`src/rtl/program_loader_if.sv`:
```
// Host/core bus of the program loader: load request, word stream, instruction-memory write port
// and PC override/run controls. The loader is the slave; the boot host side is the master.
interface program_loader_if #(
    parameter int unsigned ADDR_W = 11,
    parameter int unsigned DATA_W = 32
);
    logic              load_start;
    logic [ADDR_W:0]   load_len;
    logic [31:0]       start_pc;
    logic [31:0]       exp_sum;
    logic              in_valid;
    logic [DATA_W-1:0] in_data;
    logic              in_ready;
    logic [DATA_W-1:0] instructionInput;
    logic              instructionWriteEnable;
    logic [ADDR_W-1:0] writeAddr;
    logic [31:0]       PC;
    logic              PC_set;
    logic              core_run;
    logic              busy;
    logic              done;
    logic              err;

    modport slave (
        input  load_start, load_len, start_pc, exp_sum, in_valid, in_data,
        output in_ready, instructionInput, instructionWriteEnable, writeAddr,
               PC, PC_set, core_run, busy, done, err
    );

    modport master (
        output load_start, load_len, start_pc, exp_sum, in_valid, in_data,
        input  in_ready, instructionInput, instructionWriteEnable, writeAddr,
               PC, PC_set, core_run, busy, done, err
    );
endinterface

```
`src/rtl/program_loader.sv`:
```
// Boot sequencer: streams host words into instruction memory, pulses PC_set, then releases the core.
// Define LOADER_CHECKSUM_EN to verify a 32-bit wrapping sum of the loaded words before release.
module program_loader #(
    parameter int unsigned ADDR_W = 11,
    parameter int unsigned DATA_W = 32
) (
    input logic             clk,
    input logic             rst_n,
    program_loader_if.slave bus
);
    typedef enum logic [1:0] {StIdle, StLoad, StSetpc, StRun} state_e;

    localparam logic [ADDR_W:0] MaxLen = {1'b1, {ADDR_W{1'b0}}};
    localparam logic [ADDR_W:0] CntOne = (ADDR_W + 1)'(1);

    state_e            state_q;
    logic [ADDR_W:0]   cnt_q;
    logic [ADDR_W:0]   len_q;
    logic [31:0]       pc_q;
    logic              in_ready_q;
    logic              we_q;
    logic [ADDR_W-1:0] waddr_q;
    logic [DATA_W-1:0] wdata_q;
    logic [31:0]       pc_out_q;
    logic              pc_set_q;
    logic              core_run_q;
    logic              busy_q;
    logic              done_q;
    logic              err_q;
    logic              start_req;
    logic              last_word;

`ifdef LOADER_CHECKSUM_EN
    logic [31:0] exp_q;
    logic [31:0] sum_q;
    logic        chk_phase_q;
    logic        match_q;
`else
    logic unused_exp_sum;
    assign unused_exp_sum = ^bus.exp_sum;
`endif

    // A start request is honoured only from IDLE or RUN; LOAD and SETPC ignore it.
    assign start_req = bus.load_start && (state_q == StIdle || state_q == StRun);
    assign last_word = (cnt_q == len_q - CntOne);

    always_ff @(posedge clk or negedge rst_n) begin
        if (!rst_n) begin
            state_q     <= StIdle;
            cnt_q       <= '0;
            len_q       <= '0;
            pc_q        <= '0;
            in_ready_q  <= 1'b0;
            we_q        <= 1'b0;
            waddr_q     <= '0;
            wdata_q     <= '0;
            pc_out_q    <= '0;
            pc_set_q    <= 1'b0;
            core_run_q  <= 1'b0;
            busy_q      <= 1'b0;
            done_q      <= 1'b0;
            err_q       <= 1'b0;
`ifdef LOADER_CHECKSUM_EN
            exp_q       <= '0;
            sum_q       <= '0;
            chk_phase_q <= 1'b0;
            match_q     <= 1'b0;
`endif
        end else begin
            we_q     <= 1'b0;
            pc_set_q <= 1'b0;
            done_q   <= 1'b0;

            if (start_req) begin
                len_q      <= bus.load_len;
                pc_q       <= bus.start_pc;
                cnt_q      <= '0;
                core_run_q <= 1'b0;
`ifdef LOADER_CHECKSUM_EN
                exp_q      <= bus.exp_sum;
                sum_q      <= '0;
`endif
                if (bus.load_len > MaxLen) begin
                    err_q      <= 1'b1;
                    busy_q     <= 1'b0;
                    in_ready_q <= 1'b0;
                    state_q    <= StIdle;
                end else if (bus.load_len == '0) begin
                    err_q <= 1'b0;
`ifdef LOADER_CHECKSUM_EN
                    // Empty image: the sum is 0, so the compare resolves right here.
                    match_q     <= (bus.exp_sum == 32'd0);
                    chk_phase_q <= 1'b1;
                    busy_q      <= 1'b1;
                    state_q     <= StSetpc;
`else
                    pc_out_q <= bus.start_pc;
                    pc_set_q <= 1'b1;
                    busy_q   <= 1'b0;
                    state_q  <= StRun;
`endif
                end else begin
                    err_q      <= 1'b0;
                    in_ready_q <= 1'b1;
                    busy_q     <= 1'b1;
                    state_q    <= StLoad;
                end
            end else begin
                unique case (state_q)
                    StIdle: begin
                    end
                    StLoad: begin
                        if (bus.in_valid && in_ready_q) begin
                            we_q    <= 1'b1;
                            waddr_q <= cnt_q[ADDR_W-1:0];
                            wdata_q <= bus.in_data;
                            cnt_q   <= cnt_q + CntOne;
`ifdef LOADER_CHECKSUM_EN
                            sum_q   <= sum_q + 32'(bus.in_data);
`endif
                            if (last_word) begin
                                in_ready_q <= 1'b0;
                                state_q    <= StSetpc;
`ifdef LOADER_CHECKSUM_EN
                                chk_phase_q <= 1'b0;
`endif
                            end
                        end
                    end
                    StSetpc: begin
`ifdef LOADER_CHECKSUM_EN
                        if (!chk_phase_q) begin
                            match_q     <= (sum_q == exp_q);
                            chk_phase_q <= 1'b1;
                        end else if (match_q) begin
                            pc_out_q <= pc_q;
                            pc_set_q <= 1'b1;
                            busy_q   <= 1'b0;
                            state_q  <= StRun;
                        end else begin
                            err_q   <= 1'b1;
                            busy_q  <= 1'b0;
                            state_q <= StIdle;
                        end
`else
                        pc_out_q <= pc_q;
                        pc_set_q <= 1'b1;
                        busy_q   <= 1'b0;
                        state_q  <= StRun;
`endif
                    end
                    StRun: begin
                        // First RUN cycle follows the PC_set pulse; release the core here.
                        if (!core_run_q) begin
                            core_run_q <= 1'b1;
                            done_q     <= 1'b1;
                        end
                    end
                    default: state_q <= StIdle;
                endcase
            end
        end
    end

    assign bus.in_ready               = in_ready_q;
    assign bus.instructionInput       = wdata_q;
    assign bus.instructionWriteEnable = we_q;
    assign bus.writeAddr              = waddr_q;
    assign bus.PC                     = pc_out_q;
    assign bus.PC_set                 = pc_set_q;
    assign bus.core_run               = core_run_q;
    assign bus.busy                   = busy_q;
    assign bus.done                   = done_q;
    assign bus.err                    = err_q;
endmodule
```
`src/flat_wrapper.sv`:
```
// flat-port wrapper written by rule: the top's interface ports become plain ports
module program_loader_flat 
#(
    parameter int unsigned ADDR_W = 11,
    parameter int unsigned DATA_W = 32
)
  (clk, rst_n, bus_load_start, bus_load_len, bus_start_pc, bus_exp_sum, bus_in_valid, bus_in_data, bus_in_ready, bus_instructionInput, bus_instructionWriteEnable, bus_writeAddr, bus_PC, bus_PC_set, bus_core_run, bus_busy, bus_done, bus_err);
  program_loader_if #(.ADDR_W(ADDR_W), .DATA_W(DATA_W)) bus_i ();
  input logic clk;
  input logic rst_n;
  input wire logic [$bits(bus_i.load_start)-1:0] bus_load_start;
  input wire logic [$bits(bus_i.load_len)-1:0] bus_load_len;
  input wire logic [$bits(bus_i.start_pc)-1:0] bus_start_pc;
  input wire logic [$bits(bus_i.exp_sum)-1:0] bus_exp_sum;
  input wire logic [$bits(bus_i.in_valid)-1:0] bus_in_valid;
  input wire logic [$bits(bus_i.in_data)-1:0] bus_in_data;
  output wire logic [$bits(bus_i.in_ready)-1:0] bus_in_ready;
  output wire logic [$bits(bus_i.instructionInput)-1:0] bus_instructionInput;
  output wire logic [$bits(bus_i.instructionWriteEnable)-1:0] bus_instructionWriteEnable;
  output wire logic [$bits(bus_i.writeAddr)-1:0] bus_writeAddr;
  output wire logic [$bits(bus_i.PC)-1:0] bus_PC;
  output wire logic [$bits(bus_i.PC_set)-1:0] bus_PC_set;
  output wire logic [$bits(bus_i.core_run)-1:0] bus_core_run;
  output wire logic [$bits(bus_i.busy)-1:0] bus_busy;
  output wire logic [$bits(bus_i.done)-1:0] bus_done;
  output wire logic [$bits(bus_i.err)-1:0] bus_err;
  assign bus_i.load_start = bus_load_start;
  assign bus_i.load_len = bus_load_len;
  assign bus_i.start_pc = bus_start_pc;
  assign bus_i.exp_sum = bus_exp_sum;
  assign bus_i.in_valid = bus_in_valid;
  assign bus_i.in_data = bus_in_data;
  assign bus_in_ready = bus_i.in_ready;
  assign bus_instructionInput = bus_i.instructionInput;
  assign bus_instructionWriteEnable = bus_i.instructionWriteEnable;
  assign bus_writeAddr = bus_i.writeAddr;
  assign bus_PC = bus_i.PC;
  assign bus_PC_set = bus_i.PC_set;
  assign bus_core_run = bus_i.core_run;
  assign bus_busy = bus_i.busy;
  assign bus_done = bus_i.done;
  assign bus_err = bus_i.err;
  program_loader #(.ADDR_W(ADDR_W), .DATA_W(DATA_W)) u_core (.clk(clk), .rst_n(rst_n), .bus(bus_i));
endmodule
```
`config.mk`:
```
export PLATFORM = asap7
export DESIGN_NAME = program_loader_flat
export DESIGN_NICKNAME = d
export VERILOG_FILES = /design/src/rtl/program_loader_if.sv /design/src/rtl/program_loader.sv /design/src/flat_wrapper.sv
export SDC_FILE = /design/constraint.sdc
export NUM_CORES = 1
export LEC_CHECK = 0
export BUFFER_PORTS_ARGS = -buffer_cell BUFx2_ASAP7_75t_R
export CAP_MARGIN = 15
export CORE_AREA = 3 3 16.9 17.1
export CORNER = TC
export CTS_BUF_LIST = BUFx16f_ASAP7_75t_R
export CTS_CLUSTER_SIZE = 24
export DETAILED_ROUTE_END_ITERATION = 10
export DIE_AREA = 0 0 19.9 20.1
export PLACE_DENSITY_LB_ADDON = 0.08
export SKIP_CTS_REPAIR_TIMING = 1
export SLEW_MARGIN = 10
export SYNTH_ARGS = -nofsm -noshare
export SYNTH_HDL_FRONTEND = slang
export SYNTH_SLANG_ARGS = --single-unit
export TNS_END_PERCENT = 5
```
`constraint.sdc`:
```
# times in ps, capacitances in fF
create_clock -name clk -period 410 [get_ports clk]
set_clock_uncertainty 10 [all_clocks]
set_input_delay 82 -clock clk [delete_from_list [all_inputs] [get_ports clk]]
set_output_delay 82 -clock clk [all_outputs]
set_load 1 [all_outputs]
```
==> results.md <==
- CP arrival: 396 ps
- DP Wirelength: 1660 µm
- Power density over the cells: about 19000 mW/mm²
- Largest net degree at the start of global routing: 89
- Max-cap check violation count: 0
- Status: finished, final reports clean
- Post-synthesis cell type count: 31
- Critical path origin: u_core.len_q[1]
- Final ANT Viol Nets: 0
- Die footprint: 400 µm²
- Global-route wire length before repair: 3320 µm
- Placed cell areas: around 110 µm²
- # DRC: 0
- CTS tree: built
- Die height: a little over 20 µm
- CP Data Required Time: 450 ps
- Via density: 6.14
- Final WL: 2160 µm
- CP endpoint: u_core.bus.in_ready
- Vias: 6380
- Levels on crit path: 6
- Fmax: 2810 MHz
- DR WL M4: roughly 300 µm
- Most frequent cells in the layout: BUFx2 (160), DFFASRHQNx1 (140), TIEHIx1 (140)
- GRT Total Usage: 6.50%
- Port Buffers: 161
- Leading area contributor after synthesis: DFFASRHQNx1
- Worst vdd ir: between 4000 and 5000 µV
- Initial Util: 49.4%
- Crit Reg-Reg Endpoint: u_core.bus.in_ready
- Max stage delay on crit path: 80 ps
- Seq cells post-synth: 140
- Layout cell share with drive strength beyond 1: slightly below 40%
- Setup Viol. Count Final: 0
- NumNets Final: around 1000
- WL M3: around 950 µm
- Overflow after GRT: 0
- Syn avg cell area: 0.151 µm²
- Clock Pin Slew Worst Setup and Hold Paths: between 10 and 15 ps
- CP max-delay cell: DFFASRHQNx1
- Final hold viol count: 0
- N_diodes: 0
- Crit path launch type: flop
- FP Rows: between 50 and 60
- Synth area leaders: DFFASRHQNx1 (56%), AO21x1 (7.5%), OA21x2 (5.3%), INVx1 (4.4%), NOR2x1 (4.2%)
- CP Class: reg2reg
- Critical path peak fanout: 9
- RSZ-0062 raised after global routing: no
- Iter 0 DRT Violations: 169
- Top Ports: 194
- Mapped Cells: 624
- DR pass1 iterations: 4
- Commonest non-fill, non-tap cell in the layout: BUFx2
- Total clock sinks: 140
- CP Cell Sequence: AND4x1 -> AND3x1 -> XNOR2x2 -> OR5x1 -> OR4x1 -> OA222x2
- Slew Viols, Final: 0
- Hold Slack: 33.8 ps
- H-tree depth: 4
- Cell area after layout: approximately 120 µm²
- Ys flop type: DFFASRHQNx1
- CTS Buf Count: 17
- CP top delay family: simple AND/OR/NAND/NOR gates
- Setup TNS: 0 ps
- Final min period: about 360 ps
- DR WL/cell: about 2.1 µm
- Mapped Area: 94.0 µm²
- Share of the yosys chip area belonging to registers: 56.5%
- Worst Reg-to-Reg Cells: 6
- GPL Wtd Cong: 0.563
- Slew headroom: 48.7%
- Worst-Skew Late Latency: 61 ps
- Area delta synth->final: 28.4%
- Leak: about 80 nW
- Chip Width: about 20 µm
- Vias in the first global route: 6095
- CP Buf/Inv Count: 0
- Async S/R FF share, synth: 100%
- Final period util: 86.8%
- Clock buffer depth: 2
- Worst Setup End Kind: flop
- RR Startpoint: u_core.len_q[1]
- CTS root buf: BUFx16f
- Share of the synthesized area in the top cell type: 56.5%
- Worst min path class: in2reg
- R2r setup slk: 54 ps
- Wl on M2: 778 µm
- Area of the core: 190 µm²
- Worst Max-Slew Pin Slew: 164 ps
- YS warnings: 1
## routing by layer
metal | track usage, % | share of wire, %
M7 | 0 | 0
M6 | 0 | 0
M2 | 13.6 | 36
M5 | 2.78 | 6.2
M3 | 11.7 | 44
M4 | 4.11 | 14
## metrics by stage
stage | total power, mW | setup slack [ps] | utilization [%] | std cells
2_1_floorplan | 1.53 | 68.2 | - | 763
3_3_place_gp | 1.76 | 37.6 | 59.8 | 1007
3_5_place_dp | 1.77 | 34.5 | 59.8 | 1007
4_1_cts | 2.27 | 58.6 | 63.4 | 1039
5_1_grt | 2.33 | 38.6 | 63.4 | 1039
6_report | 2.25 | 54.1 | 63.4 | 1039
## synth_stat cells (4+ instances only)
library cell  instances
OR4x1                 8
OR2x2                40
AND3x1               14
BUFx3                 5
BUFx2                26
AND4x1                4
OR5x1                 4
OA21x2               49
NAND2x1              23
NOR2x1               45
XOR2x2                5
OAI21x1               5
XNOR2x2              12
AND2x2               44
DFFASRHQNx1         140
OR3x1                 9
AO21x1               81
INVx1                95
## worst min path at each step
stage                                  from                               to  slack (ps)  cells after the start
floorplan                             rst_n                 u_core.bus.PC[0]          51                      0
global placement    u_core.bus.writeAddr[0]          u_core.bus.writeAddr[0]          61                      2
detailed placement  u_core.bus.writeAddr[6]          u_core.bus.writeAddr[6]          61                      2
CTS                         bus_in_data[28]  u_core.bus.instructionInput[28]          32                      2
global route                bus_in_data[28]  u_core.bus.instructionInput[28]          31                      2
finish                      bus_in_data[30]  u_core.bus.instructionInput[30]          34                      2
## sequential cells by signal, summed over array words and instances (netlist names)
signal                             count
u_core.bus.done                        1
u_core.len_q                          12
u_core.bus.instructionInput           32
u_core.bus.err                         1
u_core.bus.PC_set                      1
u_core.pc_q                           32
u_core.bus.PC                         32
u_core.bus.core_run                    1
u_core.state_q                         2
u_core.cnt_q                          12
u_core.bus.writeAddr                  11
u_core.bus.in_ready                    1
u_core.bus.instructionWriteEnable      1
u_core.bus.busy                        1
## power breakdown
group,total [mW],internal [mW],switching [mW]
Combinational,1.00,0.544,0.458
Clock,0.488,0.298,0.191
Sequential,0.756,0.665,0.0907
## cell type report
| cell class | count | area [µm²] |
|---|---|---|
| clock inverters | 15 | 1.41 |
| repair buffers | 173 | 13.1 |
| flip-flops and latches | 140 | 53.1 |
| multi-input cells | 356 | 34.3 |
| clock buffers | 17 | 5.45 |
| well taps | 102 | 2.97 |
| tie cells | 140 | 6.12 |
| inverters | 96 | 4.23 |
| fillers | 1026 | 69.6 |
## logic make-up after synthesis
kind of cell | after synthesis | synth area share, %
compound gates | 143 | 14.8
simple gates | 196 | 18.8
other cells | 1 | 0.0465
xor+xnor | 17 | 2.90
buf+inv | 127 | 6.96
flops | 140 | 56.5
## worst register-to-register path, stage delays in order, from the launching register on
cell and delay (ps):
DFFASRHQNx1 80, AND4x1 71, AND3x1 37, XNOR2x2 37, OR5x1 42, OR4x1 38, OA222x2 31
Power figures use the tool's default switching activity.
